`config.mk`:
```
export PLATFORM = asap7
export DESIGN_NAME = code_sequence_fsm
export DESIGN_NICKNAME = d
export VERILOG_FILES = /design/src/rtl/code_seq_pkg.sv /design/src/rtl/cycle_down_counter.sv /design/src/rtl/code_sequence_fsm.sv
export SDC_FILE = /design/constraint.sdc
export NUM_CORES = 1
export LEC_CHECK = 0
export BUFFER_PORTS_ARGS = -buffer_cell BUFx2_ASAP7_75t_R
export CAP_MARGIN = 20
export CORE_AREA = 2 2 8.8 9
export CORNER = BC
export DETAILED_ROUTE_END_ITERATION = 16
export DIE_AREA = 0 0 10.8 11
export PLACE_DENSITY_LB_ADDON = 0.05
export SYNTH_ARGS = -nofsm -noshare
export SYNTH_HDL_FRONTEND = slang
export SYNTH_HIERARCHICAL = 1
export SYNTH_MINIMUM_KEEP_SIZE = 0
export SYNTH_SLANG_ARGS = --single-unit
```
`constraint.sdc`:
```
# times in ps, capacitances in fF
create_clock -name clk -period 360 [get_ports clk]
set_input_delay 90 -clock clk [delete_from_list [all_inputs] [get_ports clk]]
set_output_delay 90 -clock clk [all_outputs]
set_load 3 [all_outputs]
```
`src/rtl/code_seq_pkg.sv`:
```
// Shared definitions for the code-sequence detector: one-hot state encodings,
// counter width and the helper that sizes the step index.
package code_seq_pkg;

    localparam int unsigned StateW = 4;
    localparam int unsigned CntW   = 8;

    localparam logic [StateW-1:0] StIdle   = 4'b0001;
    localparam logic [StateW-1:0] StGap    = 4'b0010;
    localparam logic [StateW-1:0] StCheck  = 4'b0100;
    localparam logic [StateW-1:0] StActive = 4'b1000;

    // Step must be able to count from 0 up to seq_len inclusive.
    function automatic int unsigned step_width(input int unsigned seq_len);
        return $clog2(seq_len + 1);
    endfunction

endpackage

```
`src/rtl/cycle_down_counter.sv`:
```
// Loadable 8-bit down counter with a zero flag; decrement saturates at zero so
// the value never wraps.
module cycle_down_counter
    import code_seq_pkg::*;
(
    input  logic            clk,
    input  logic            rst_n,
    input  logic            load,
    input  logic [CntW-1:0] load_val,
    input  logic            dec,
    output logic [CntW-1:0] count,
    output logic            zero
);

    logic [CntW-1:0] count_d, count_q;

    // Load wins over decrement; decrement stops at zero.
    always_comb begin
        count_d = count_q;
        if (load) begin
            count_d = load_val;
        end else if (dec && (count_q != '0)) begin
            count_d = count_q - 1'b1;
        end
    end

    // Counter register with asynchronous clear.
    always_ff @(posedge clk or negedge rst_n) begin
        if (!rst_n) begin
            count_q <= '0;
        end else begin
            count_q <= count_d;
        end
    end

    assign count = count_q;
    assign zero  = (count_q == '0);

endmodule

```
`src/rtl/code_sequence_fsm.sv`:
```
// Code-sequence detector: watches b for a programmed series of masked codes,
// each separated by a fixed idle gap, and holds outp high for a fixed time once
// the whole series is seen. A wrong code aborts with a one-cycle err pulse.
module code_sequence_fsm
    import code_seq_pkg::*;
#(
    parameter int unsigned B_WIDTH     = 3,
    parameter int unsigned SEQ_LEN     = 2,
    parameter int unsigned GAP_CYCLES  = 2,
    parameter int unsigned HOLD_CYCLES = 4
) (
    input  logic                           clk,
    input  logic                           rst_n,
    input  logic                           en,
    input  logic                           clr,
    input  logic [B_WIDTH-1:0]             b,
    input  logic [SEQ_LEN*B_WIDTH-1:0]     codes,
    input  logic [B_WIDTH-1:0]             mask,
    output logic                           outp,
    output logic                           busy,
    output logic                           err,
    output logic [step_width(SEQ_LEN)-1:0] step
);

    localparam int unsigned StepW = step_width(SEQ_LEN);

    if (B_WIDTH < 1 || B_WIDTH > 16) begin : g_bad_b_width
        $error("code_sequence_fsm: B_WIDTH must be 1..16");
    end
    if (SEQ_LEN < 2 || SEQ_LEN > 8) begin : g_bad_seq_len
        $error("code_sequence_fsm: SEQ_LEN must be 2..8");
    end
    if (GAP_CYCLES < 1 || GAP_CYCLES > 255) begin : g_bad_gap
        $error("code_sequence_fsm: GAP_CYCLES must be 1..255");
    end
    if (HOLD_CYCLES < 1 || HOLD_CYCLES > 255) begin : g_bad_hold
        $error("code_sequence_fsm: HOLD_CYCLES must be 1..255");
    end

    logic [StateW-1:0]  state_d, state_q;
    logic [StepW-1:0]   step_d, step_q;
    logic               err_d, err_q;
    logic               outp_q, busy_q;
    logic [B_WIDTH-1:0] code_sel;
    logic               match_first, match_step, last_step, state_legal;
    logic               cnt_load, cnt_dec, cnt_zero, cnt_done;
    logic [CntW-1:0]    cnt_load_val, cnt_count;

    // An all-zero masked input is treated as "no code present" and never matches.
    function automatic logic code_match(input logic [B_WIDTH-1:0] value,
                                        input logic [B_WIDTH-1:0] code,
                                        input logic [B_WIDTH-1:0] care);
        return (((value ^ code) & care) == '0) && ((value & care) != '0);
    endfunction

    // Select the code addressed by the current step index.
    always_comb begin
        code_sel = '0;
        for (int k = 0; k < SEQ_LEN; k++) begin
            if (step_q == StepW'(k)) begin
                code_sel = codes[k*B_WIDTH +: B_WIDTH];
            end
        end
    end

    assign match_first = code_match(b, codes[B_WIDTH-1:0], mask);
    assign match_step  = code_match(b, code_sel, mask);
    assign last_step   = (step_q == StepW'(SEQ_LEN - 1));
    assign state_legal = $onehot(state_q);
    // Zero also ends a phase so a counter that somehow reads zero cannot stall it.
    assign cnt_done    = cnt_zero || (cnt_count == CntW'(1));

    // Shared timer for the GAP and ACTIVE phases.
    cycle_down_counter u_cycle_cnt (
        .clk      (clk),
        .rst_n    (rst_n),
        .load     (cnt_load),
        .load_val (cnt_load_val),
        .dec      (cnt_dec),
        .count    (cnt_count),
        .zero     (cnt_zero)
    );

    // Next-state, step and timer control; clr and illegal states ignore en.
    always_comb begin
        state_d      = state_q;
        step_d       = step_q;
        err_d        = 1'b0;
        cnt_load     = 1'b0;
        cnt_load_val = '0;
        cnt_dec      = 1'b0;
        if (clr || !state_legal) begin
            state_d  = StIdle;
            step_d   = '0;
            cnt_load = 1'b1;
        end else if (en) begin
            unique case (state_q)
                StIdle: begin
                    if (match_first) begin
                        state_d      = StGap;
                        step_d       = StepW'(1);
                        cnt_load     = 1'b1;
                        cnt_load_val = CntW'(GAP_CYCLES);
                    end
                end
                StGap: begin
                    cnt_dec = 1'b1;
                    if (cnt_done) begin
                        state_d = StCheck;
                    end
                end
                StCheck: begin
                    if (match_step && last_step) begin
                        state_d      = StActive;
                        cnt_load     = 1'b1;
                        cnt_load_val = CntW'(HOLD_CYCLES);
                    end else if (match_step) begin
                        state_d      = StGap;
                        step_d       = step_q + 1'b1;
                        cnt_load     = 1'b1;
                        cnt_load_val = CntW'(GAP_CYCLES);
                    end else begin
                        state_d = StIdle;
                        step_d  = '0;
                        err_d   = 1'b1;
                    end
                end
                StActive: begin
                    cnt_dec = 1'b1;
                    if (cnt_done) begin
                        state_d = StIdle;
                        step_d  = '0;
                    end
                end
                default: begin
                    state_d = StIdle;
                    step_d  = '0;
                end
            endcase
        end
    end

    // State and registered outputs; outp/busy derive from the next state so they
    // line up exactly with the state they describe.
    always_ff @(posedge clk or negedge rst_n) begin
        if (!rst_n) begin
            state_q <= StIdle;
            step_q  <= '0;
            outp_q  <= 1'b0;
            busy_q  <= 1'b0;
            err_q   <= 1'b0;
        end else begin
            state_q <= state_d;
            step_q  <= step_d;
            outp_q  <= (state_d == StActive);
            busy_q  <= (state_d != StIdle);
            err_q   <= err_d;
        end
    end

    assign outp = outp_q;
    assign busy = busy_q;
    assign err  = err_q;
    assign step = step_q;

endmodule

```
-- Yosys cells after proc, flatten, opt, wreduce, memory -nomap -nowiden
Index checks and enable logic that the tools add are counted.
- add/sub/neg operators: 5
- $mul: 0
- divide/modulo/power cells: 0
- magnitude comparators: 0
- eq/ne operators: 13
- shift-type cells: 0
- mux-type cells: 39
- bitwise gates (word level): 5
- reduce and logical (&&, ||, !) cells: 17
- operator list (cell ; number):
    4-bit 2-to-1 mux ; 6
    2-bit 2-to-1 mux ; 9
    8-bit 2-to-1 mux ; 2
    4-bit one-hot mux with 4 select lines ; 1
    3-bit 2-to-1 mux ; 5
    1-bit 2-to-1 mux ; 13
    3-bit AND ; 3
    3-bit inequality test (second input constant) ; 3
    4-bit equality test (second input constant) ; 2
    8-bit by 1-bit equality test with 1-bit output (second input constant) ; 1
    8-bit zero test ; 1
    2-bit one-hot mux with 4 select lines ; 1
    8-bit nonzero test ; 1
    8-bit by 1-bit subtractor with 8-bit output (second input constant) ; 1
    3-bit zero test ; 2
    3-bit one-hot mux with 2 select lines ; 1
    3-bit XOR ; 2
    5-bit AND reduction ; 1
    1-bit by 1-bit adder with 2-bit output ; 2
    4-bit by 1-bit equality test with 1-bit output (second input constant) ; 1
    4-bit by 2-bit equality test with 1-bit output (second input constant) ; 1
    4-bit by 3-bit equality test with 1-bit output (second input constant) ; 1
    1-bit logical AND ; 4
    4-bit by 1-bit inequality test with 1-bit output (second input constant) ; 1
    12 further kinds ; 14
- register bits after elaboration: 17
- latch bits: 0
- memory bits (writable): 0
- bits in read-only memories: 0
- input bits: 16
- output and inout bits: 5
- word-level logic and storage cells: 85
- memories: 0

-- Logic depth before layout (Yosys ltp)
Gate-level depths: netlist of run 1.
- depth in word-level cells: 13
- depth in mapped cells: 12
- mapped depth without buffers: 11

-- Hierarchy
The synthesis of run 1 kept the hierarchy.
- modules (own cells, without submodules) (module ; instances ; cells each ; area an instance (um^2) ; seq. area each (um^2)):
    code_sequence_fsm ; 1 ; 104 ; 11.956 ; 3.033
    cycle_down_counter ; 1 ; 61 ; 8.063 ; 3.033

-- Worst setup path before layout of run 1
Ideal clock, no wire load.
- path type: in2reg
- start: input port codes[2]
- end: register u_cycle_cnt.count_q[5] (netlist: u_cycle_cnt/count[5])
- arrival: 296.4 ps
- data required time: 345.0 ps
- setup slack: 48.6 ps
- cell stages on the path: 11
- path buffers: 1
- path through: AND2x4 -> AO21x2 -> NAND2x1 -> AND3x2 -> AND4x2 -> OAI21x1 -> NAND2x1 -> INVx1 -> BUFx2 -> OA211x2 -> AOI21x1
- cells in the longest elaborated chain, start to end: 12
- ends and longest elaborated chain (what ; line ; source):
    start: declaration ; code_sequence_fsm.sv:17 ; input logic [SEQ_LEN*B_WIDTH-1:0] codes,
    3-bit 2-to-1 mux (2 in series) ; code_sequence_fsm.sv:60 ; if (step_q == StepW'(k)) begin
    3-bit XOR ; code_sequence_fsm.sv:53 ; return (((value ^ code) & care) == '0) && ((value & care) != '0);
    3-bit AND ; code_sequence_fsm.sv:53 ;
    3-bit zero test ; code_sequence_fsm.sv:53 ;
    1-bit logical AND ; code_sequence_fsm.sv:53 ;
    1-bit 2-to-1 mux or 1-bit logical AND (tied branches) ; code_sequence_fsm.sv:117, code_sequence_fsm.sv:113 ;
    1-bit 2-to-1 mux ; code_sequence_fsm.sv:113 ; if (match_step && last_step) begin
    1-bit one-hot mux with 2 select lines * ; code_sequence_fsm.sv:97 ; unique case (state_q)
    1-bit 2-to-1 mux * ; code_sequence_fsm.sv:96 ; end else if (en) begin
    1-bit 2-to-1 mux * ; code_sequence_fsm.sv:92 ; if (clr || !state_legal) begin
    via cnt_load ; code_sequence_fsm.sv:46 ; logic cnt_load, cnt_dec, cnt_zero, cnt_done;
    8-bit 2-to-1 mux or 2-bit nonzero test (tied branches) ; -- ;
    end signal: assignment ; cycle_down_counter.sv:32 ; count_q <= count_d;
    end: declaration ; cycle_down_counter.sv:15 ; logic [CntW-1:0] count_d, count_q;
Mark *: on every way through the listed nets, which the timed path passes. The rest lies on a longest branch.
A chain may end at the register's enable or synchronous reset.

-- Final worst setup path of run 1
- start: register step_q[0] (netlist: step[0])
- end: register u_cycle_cnt.count_q[4] (netlist: u_cycle_cnt/count[4])
- cells in the longest elaborated chain, start to end: 13
- ends and longest elaborated chain (what ; line ; source):
    start: declaration ; code_sequence_fsm.sv:41 ; logic [StepW-1:0] step_d, step_q;
    start signal: assignment ; code_sequence_fsm.sv:154 ; step_q <= step_d;
    2-bit zero test ; code_sequence_fsm.sv:60 ;
    3-bit 2-to-1 mux (2 in series) ; code_sequence_fsm.sv:60 ;
    3-bit XOR ; code_sequence_fsm.sv:53 ;
    3-bit AND ; code_sequence_fsm.sv:53 ;
    3-bit zero test ; code_sequence_fsm.sv:53 ;
    1-bit logical AND ; code_sequence_fsm.sv:53 ;
    1-bit 2-to-1 mux or 1-bit logical AND (tied branches) ; code_sequence_fsm.sv:117, code_sequence_fsm.sv:113 ;
    1-bit 2-to-1 mux * ; code_sequence_fsm.sv:113 ;
    1-bit one-hot mux with 2 select lines * ; code_sequence_fsm.sv:97 ;
    1-bit 2-to-1 mux * ; code_sequence_fsm.sv:96 ;
    1-bit 2-to-1 mux * ; code_sequence_fsm.sv:92 ;
    via cnt_load ; code_sequence_fsm.sv:46 ;
    8-bit 2-to-1 mux or 2-bit nonzero test (tied branches) ; -- ;
Marked as above.

==> key figures, run 1 <==
Worst setup path
  • WP data arrival: 308 ps
  • Reg2reg path depth: 11
  • CP Max Fanout: 11
  • Critical-path top delay cell: DFFASRHQNx1
  • Cells along the critical path: AND2x4, AO21x2, NAND2x1, AND3x2, AND4x2, OAI21x1, NAND2x1, INVx1, AND2x2, AOI21x1, OA211x2
  • Critical path class: flop to flop
  • Top cell by count, worst path: NAND2x1
  • CP startpoint kind: flop
  • Critical Path Max Stage Delay: 69 ps
  • CP Capture Type: flop
  • Worst Path Required: 383 ps

Route
  • Final ANT Viol Nets: 0
  • Vias/cell: 6.135
  • Routed wire length: 397 µm
  • Pre-Repair DR Iteration Count: 2
  • Via count: 1546
  • DRC violation count after routing: 0
  • Routed WL per cell: 1.575 µm
  • Initial drt markers: 33

Synth
  • Dominant cell by count in the synthesized netlist: INVx1
  • Warnings, synthesis: 33
  • Top cells by count, synth: INVx1, DFFASRHQNx1, AND2x2
  • Top cell type's share of synthesized area: 30.30%
  • FFs w/ async S/R, synth: 100.0%
  • Mapped Avg Cell Area: 0.1213 µm²
  • Netlist cell types: 33
  • Area leader, netlist: DFFASRHQNx1
  • Top cells by area, synth: DFFASRHQNx1, INVx1, AND2x2
  • FF+latch count, synth: 16
  • Register area share after synthesis: 30.30%
  • Post-Syn Instances: 165
  • Synth Cell Area: 20.02 µm²
  • Ys flop type: DFFASRHQNx1

Clock tree
  • CTS Buf Count: 3
  • Worst-path clk slew: 24 ps
  • Post-CTS Setup Repair Bufs: 0
  • H-tree levels: 1
  • Clock sink total: 16
  • Hold buffer count at CTS: 0
  • Post-CTS sizing: 0
  • Clk Latency, worst-skew pair: 34 ps
  • CTS root buf: BUFx2
  • CTS tree: built
  • CTS max path bufs: 2

Layout
  • Diodes inserted: 0
  • Share of layout cells above drive strength 1: 37.13%
  • Finished Layout Cells: 252
  • NumNets Final: 219
  • Area growth syn-to-layout: 17.55%
  • Final non-filler cell area: 23.53 µm²

Placed design
  • Routability cong.: 0.5432
  • Place WS: 46.49 ps
  • DP Area: 23.14 µm²
  • HPWL Detailed: 323.3 µm
  • Placed Instances: 248
  • Port bufs: 20

Power
  • Switching share of power: 38.84%
  • Max VDD drop: 1.830 mV
  • PD cells: 8724 mW/mm²
  • Power share of the clock group: 23.3%
  • Leakage: 12.63 nW
  • Comb pwr share: 41.1%
  • P_int: 0.1255 mW
  • NetSw: 0.07974 mW
  • Sequential share of power: 35.6%

Floorplan
  • Num ports: 21
  • Initial Util: 44.29%
  • # rows: 25
  • Core Area: 45.20 µm²
  • Die H: 11 µm
  • Die Area: 118.8 µm²
  • Die X: 10.80 µm

STA
  • Final Slew Violations: 0
  • Period minus WS final: 284.8 ps
  • Final hold vios: 0
  • Final period util: 79.12%
  • Fmax: 3511 MHz
  • Slew headroom: 80.59%
  • Setup-failing EPs final: 0
  • Hold_ws: 53.57 ps
  • Worst Tran Pin Value: 62.12 ps
  • Max Clock Skew: 2.983 ps
  • Final worst slack: 75.18 ps
  • Final setup TNS: 0 ps
  • RSZ-0062 raised after global routing: false

Status
  • Status: completed

GRT
  • Congestion Overflow GR: 0
  • First-pass GRT wire length: 644 µm
  • Total GRT Usage: 4.165%
  • Pin count of the biggest net entering global routing: 17
  • Vias in the first global route: 1463

Worst hold path
  • Worst hold stages: 2
  • Min-delay worst type: flop to flop

Run
  • # Max-Cap Violations: 0
==> power by group through the flow <==
stage | sequential, mW | clock (mW) | combinational [mW]
floorplan | 0.0714 | 0 | 0.0767
global placement | 0.0741 | 0 | 0.0837
detailed placement | 0.0745 | 0 | 0.0846
CTS | 0.0729 | 0.0479 | 0.0848
global route | 0.0738 | 0.0503 | 0.0888
finish | 0.0730 | 0.0478 | 0.0844
==> flip-flops by register name (all words and copies together) (netlist names) <==
name               cells
u_cycle_cnt/count      8
outp                   1
busy                   1
err                    1
step                   2
state_q                3
==> cell usage in the layout (no fill, tap or decap), types with 3 or more instances in the layout <==
| cell type | synthesis | routed |
|---|---|---|
| AND3x1 | 9 | 9 |
| TIELOx1 | 1 | 6 |
| XNOR2x2 | 3 | 3 |
| AND4x2 | 5 | 5 |
| AO21x1 | 9 | 9 |
| AND4x1 | 6 | 6 |
| AND2x2 | 12 | 12 |
| DFFASRHQNx1 | 16 | 16 |
| TIEHIx1 | 2 | 16 |
| AOI21x1 | 5 | 5 |
| OR3x1 | 7 | 7 |
| OA211x2 | 7 | 7 |
| INVx1 | 25 | 25 |
| AO21x2 | 3 | 3 |
| OAI21x1 | 7 | 7 |
| NAND2x1 | 10 | 10 |
| OR4x1 | 4 | 4 |
| OA21x2 | 8 | 8 |
| BUFx2 | 5 | 23 |
==> worst max-delay path: cells and delay by family, from the launching register on <==
family	cells	cell delay (ps)
and+or+nand+nor	6	123
DFF	1	69
AOI/OAI and AO/OA	4	55
buffers and inverters	1	26
==> final timing paths <==
kind                                                  start                          endpoint  slack, ps
setup / recovery                        step[0]$_DFFE_PN0P_  u_cycle_cnt/count[4]$_DFFE_PN0P_         75
hold / removal             u_cycle_cnt/count[7]$_DFFE_PN0P_  u_cycle_cnt/count[7]$_DFFE_PN0P_         54
setup reg to reg                        step[0]$_DFFE_PN0P_  u_cycle_cnt/count[4]$_DFFE_PN0P_         75
hold reg to reg            u_cycle_cnt/count[7]$_DFFE_PN0P_  u_cycle_cnt/count[7]$_DFFE_PN0P_         54
max in group asynchronous                             rst_n              state_q[0]$_DFF_PN1_        272
min in group asynchronous                             rst_n  u_cycle_cnt/count[5]$_DFFE_PN0P_         59
==> metal layers <==
metal  track usage [%]  wire (µm)  vias to the layer above
M6                   0          0                        0
M2               8.018        142                      853
M5               2.095         22                        0
M1                   -          -                      620
M7                   0          0                        -
M3               8.803        209                       59
M4               1.217         22                       14
==> stage by stage <==
stage | power [mW] | util (%)
finish | 0.2053 | 52.06
global route | 0.2130 | 52.06
CTS | 0.2055 | 52.06
detailed placement | 0.1591 | 51.19
global placement | 0.1578 | 51.19
floorplan | 0.1481 | -
==> layout make-up <==
type / count / area, µm²
multi-input cells: 110 / 11.72
flip-flops and latches: 16 / 6.065
fillers: 271 / 21.67
inverters: 28 / 1.298
clock buffers: 4 / 0.3937
well taps: 50 / 1.458
tie cells: 22 / 0.9623
repair buffers: 22 / 1.633
==> logic make-up (layout without fill, tap and decap cells) <==
logic type	Yosys count	after routing	synth area share, %
AND/OR/NAND/NOR	59	59	28.19
AO/OA/AOI/OAI	46	46	26.37
flip-flops	16	16	30.30
buffers and inverters	36	54	10.49
XOR/XNOR	5	5	4.006
other	3	22	0.6555
Power figures use the tool's default switching activity.
==> run 2: changes to the inputs <==
==> constraint.sdc (replaced) <==
# times in ps, capacitances in fF
create_clock -name clk -period 275 [get_ports clk]
set_input_delay 68.75 -clock clk [delete_from_list [all_inputs] [get_ports clk]]
set_output_delay 68.75 -clock clk [all_outputs]
set_load 3 [all_outputs]
==> key figures, run 2 (synthesized netlist as in run 1, its figures left out) <==
Clock tree
  • CTS Buf Count: 3 (unchanged)
  • CTS root buf: BUFx2 (unchanged)
  • Worst-path clk slew: 23 ps (was 24 ps)
  • Post-CTS Setup Repair Bufs: 0 (unchanged)
  • CTS tree: built (unchanged)
  • Post-CTS sizing: 0 (unchanged)
  • CTS max path bufs: 2 (unchanged)
  • Hold buffer count at CTS: 0 (unchanged)
  • Clock sink total: 16 (unchanged)
  • H-tree levels: 1 (unchanged)
  • Clk Latency, worst-skew pair: 34 ps (about the same)

Route
  • M3 routed WL: 201 µm (was 209 µm)
  • Vias/cell: 6.016 (was 6.135)
  • Routed wire length: 399 µm (was 397 µm)
  • Pre-Repair DR Iteration Count: 4 (was 2)
  • Via count: 1546 (unchanged)
  • Routed WL per cell: 1.553 µm (was 1.575 µm)
  • DRC violation count after routing: 0 (unchanged)
  • Final ANT Viol Nets: 0 (unchanged)
  • Initial drt markers: 75 (was 33)
  • Wire length on M2: 144 µm (was 142 µm)
  • M4 WL: 28 µm (was 22 µm)

Power
  • Leakage: 13.18 nW (was 12.63 nW)
  • Tot Pwr: 0.2726 mW (was 0.2053 mW)
  • Max VDD drop: 2.402 mV (was 1.830 mV)
  • PD cells: 11340 mW/mm² (was 8724 mW/mm²)

STA
  • Max Clock Skew: 3.426 ps (was 2.983 ps)
  • Setup-failing EPs final: 0 (unchanged)
  • Period minus WS final: 257.5 ps (was 284.8 ps)
  • Final period util: 93.62% (was 79.12%)
  • Worst Tran Pin Value: 55.80 ps (was 62.12 ps)
  • Final worst slack: 17.53 ps (was 75.18 ps)
  • Slew headroom: 82.56% (was 80.59%)
  • Final setup TNS: 0 ps (unchanged)
  • Fmax: 3884 MHz (was 3511 MHz)
  • RSZ-0062 raised after global routing: false (unchanged)
  • Final Slew Violations: 0 (unchanged)
  • Final hold vios: 0 (unchanged)

Placed design
  • HPWL Detailed: 329.1 µm (was 323.3 µm)
  • Routability cong.: 0.5444 (was 0.5432)
  • Port bufs: 20 (unchanged)
  • Place WS: 3.042 ps (was 46.49 ps)
  • DP Area: 23.65 µm² (was 23.14 µm²)

Layout
  • Commonest cells after routing, fill and taps aside: INVx1, BUFx2, DFFASRHQNx1, TIEHIx1, AND2x2 (unchanged)
  • Number of flip-flops in the largest register: 8 (unchanged)
  • Area growth syn-to-layout: 20.10% (was 17.55%)
  • Diodes inserted: 0 (unchanged)
  • NumNets Final: 224 (was 219)
  • Share of layout cells above drive strength 1: 39.61% (was 37.13%)
  • Final non-filler cell area: 24.04 µm² (was 23.53 µm²)
  • Core Util, Final: 53.19% (was 52.06%)
  • Commonest non-fill, non-tap cell in the layout: INVx1 (unchanged)

Worst setup path
  • Reg2reg setup slack: 18 ps (was 75 ps)
  • Top cell by count, worst path: OAI21x1 (was NAND2x1)
  • Critical path class: flop to flop (unchanged)
  • Reg2reg path depth: 11 (unchanged)
  • Worst r2r src: step[0]$_DFFE_PN0P_ (unchanged)
  • Worst Path Required: 297 ps (was 383 ps)
  • CP startpoint kind: flop (unchanged)
  • WP data arrival: 279 ps (was 308 ps)
  • Critical Path Max Stage Delay: 63 ps (was 69 ps)
  • R2R Path End: u_cycle_cnt/count[7]$_DFFE_PN0P_ (was u_cycle_cnt/count[4]$_DFFE_PN0P_)
  • CP Max Fanout: 8 (was 11)
  • CP Capture Type: flop (unchanged)
  • Critical-path top delay cell: DFFASRHQNx1 (unchanged)
  • Cells along the critical path: AND2x4, AO21x2, NAND2x1, AND3x2, AND4x2, OAI21x1, NAND2x2, INVx2, BUFx3, OAI21x1, OA21x2 (was AND2x4, AO21x2, NAND2x1, AND3x2, AND4x2, OAI21x1, NAND2x1, INVx1, AND2x2, AOI21x1, OA211x2)

Floorplan
  • Die X: 10.80 µm (unchanged)
  • Initial Util: 44.29% (unchanged)
  • Num ports: 21 (unchanged)
  • Die Area: 118.8 µm² (unchanged)
  • Core Area: 45.20 µm² (unchanged)
  • Die H: 11 µm (unchanged)
  • # rows: 25 (unchanged)

Run
  • # Max-Cap Violations: 0 (unchanged)

GRT
  • Congestion Overflow GR: 0 (unchanged)
  • Total GRT Usage: 4.231% (was 4.165%)
  • Vias in the first global route: 1432 (was 1463)
  • First-pass GRT wire length: 655 µm (was 644 µm)
  • Pin count of the biggest net entering global routing: 17 (unchanged)

Worst hold path
  • Min-delay worst type: primary input to async pin (was flop to flop)

Status
  • Status: completed (unchanged)
run 2: changes by cell type in the layout (fill, tap and decap cells not counted):
cell / delta
BUFx3: +5
INVx1: -1
INVx2: +1
NAND2x1: -1
NAND2x2: +1
run 2: area by class of cell:
class                      count  area, µm²
inverter                      28      1.312
fill                         266      21.16
sequential                    16      6.065
tie                           22     0.9623
multi-input combinational    110      11.78
timing repair buffer          27      2.070
tap                           50      1.458
clock buffer                   4     0.3937
run 2: worst max path at each step:
stage | start | end | slack [ps] | depth (start not counted)
floorplan | codes[2] | u_cycle_cnt/count[5]$_DFFE_PN0P_ | 6 | 11
global route | step[0]$_DFFE_PN0P_ | u_cycle_cnt/count[7]$_DFFE_PN0P_ | 11 | 11
finish | step[0]$_DFFE_PN0P_ | u_cycle_cnt/count[7]$_DFFE_PN0P_ | 18 | 11
CTS | step[0]$_DFFE_PN0P_ | u_cycle_cnt/count[7]$_DFFE_PN0P_ | 16 | 11
global placement | codes[2] | u_cycle_cnt/count[7]$_DFFE_PN0P_ | 6 | 12
detailed placement | codes[2] | u_cycle_cnt/count[7]$_DFFE_PN0P_ | 3 | 12
run 2: per-stage QoR:
step / std cells / hold slack [ps]
2_1_floorplan: 184 / 42.96
6_report: 257 / 36.73
3_3_place_gp: 253 / 52.23
4_1_cts: 257 / 38.68
5_1_grt: 257 / 35.69
3_5_place_dp: 253 / 53.52
run 2: power by group:
group          internal (mW)  switching (mW)  leakage (nW)
clock                 0.0311          0.0297         0.283
combinational         0.0584          0.0582          11.1
sequential            0.0783          0.0169          1.77
total                  0.168           0.105          13.2
run 2: per-layer routing:
layer | track usage [%] | share of wire, % | vias up
M6 | 0 | 0 | 0
M4 | 1.634 | 7.0 | 17
M3 | 8.421 | 50 | 69
M1 | - | - | 630
M2 | 8.610 | 36 | 830
M5 | 1.924 | 6.3 | 0
M7 | 0 | 0 | -
run 2: critical path: cells and delay by family, from the launching register on:
kind | cells | cell delay (ps)
AO/OA/AOI/OAI | 4 | 54
AND/OR/NAND/NOR | 5 | 96
buffers and inverters | 2 | 32
flip-flops | 1 | 63
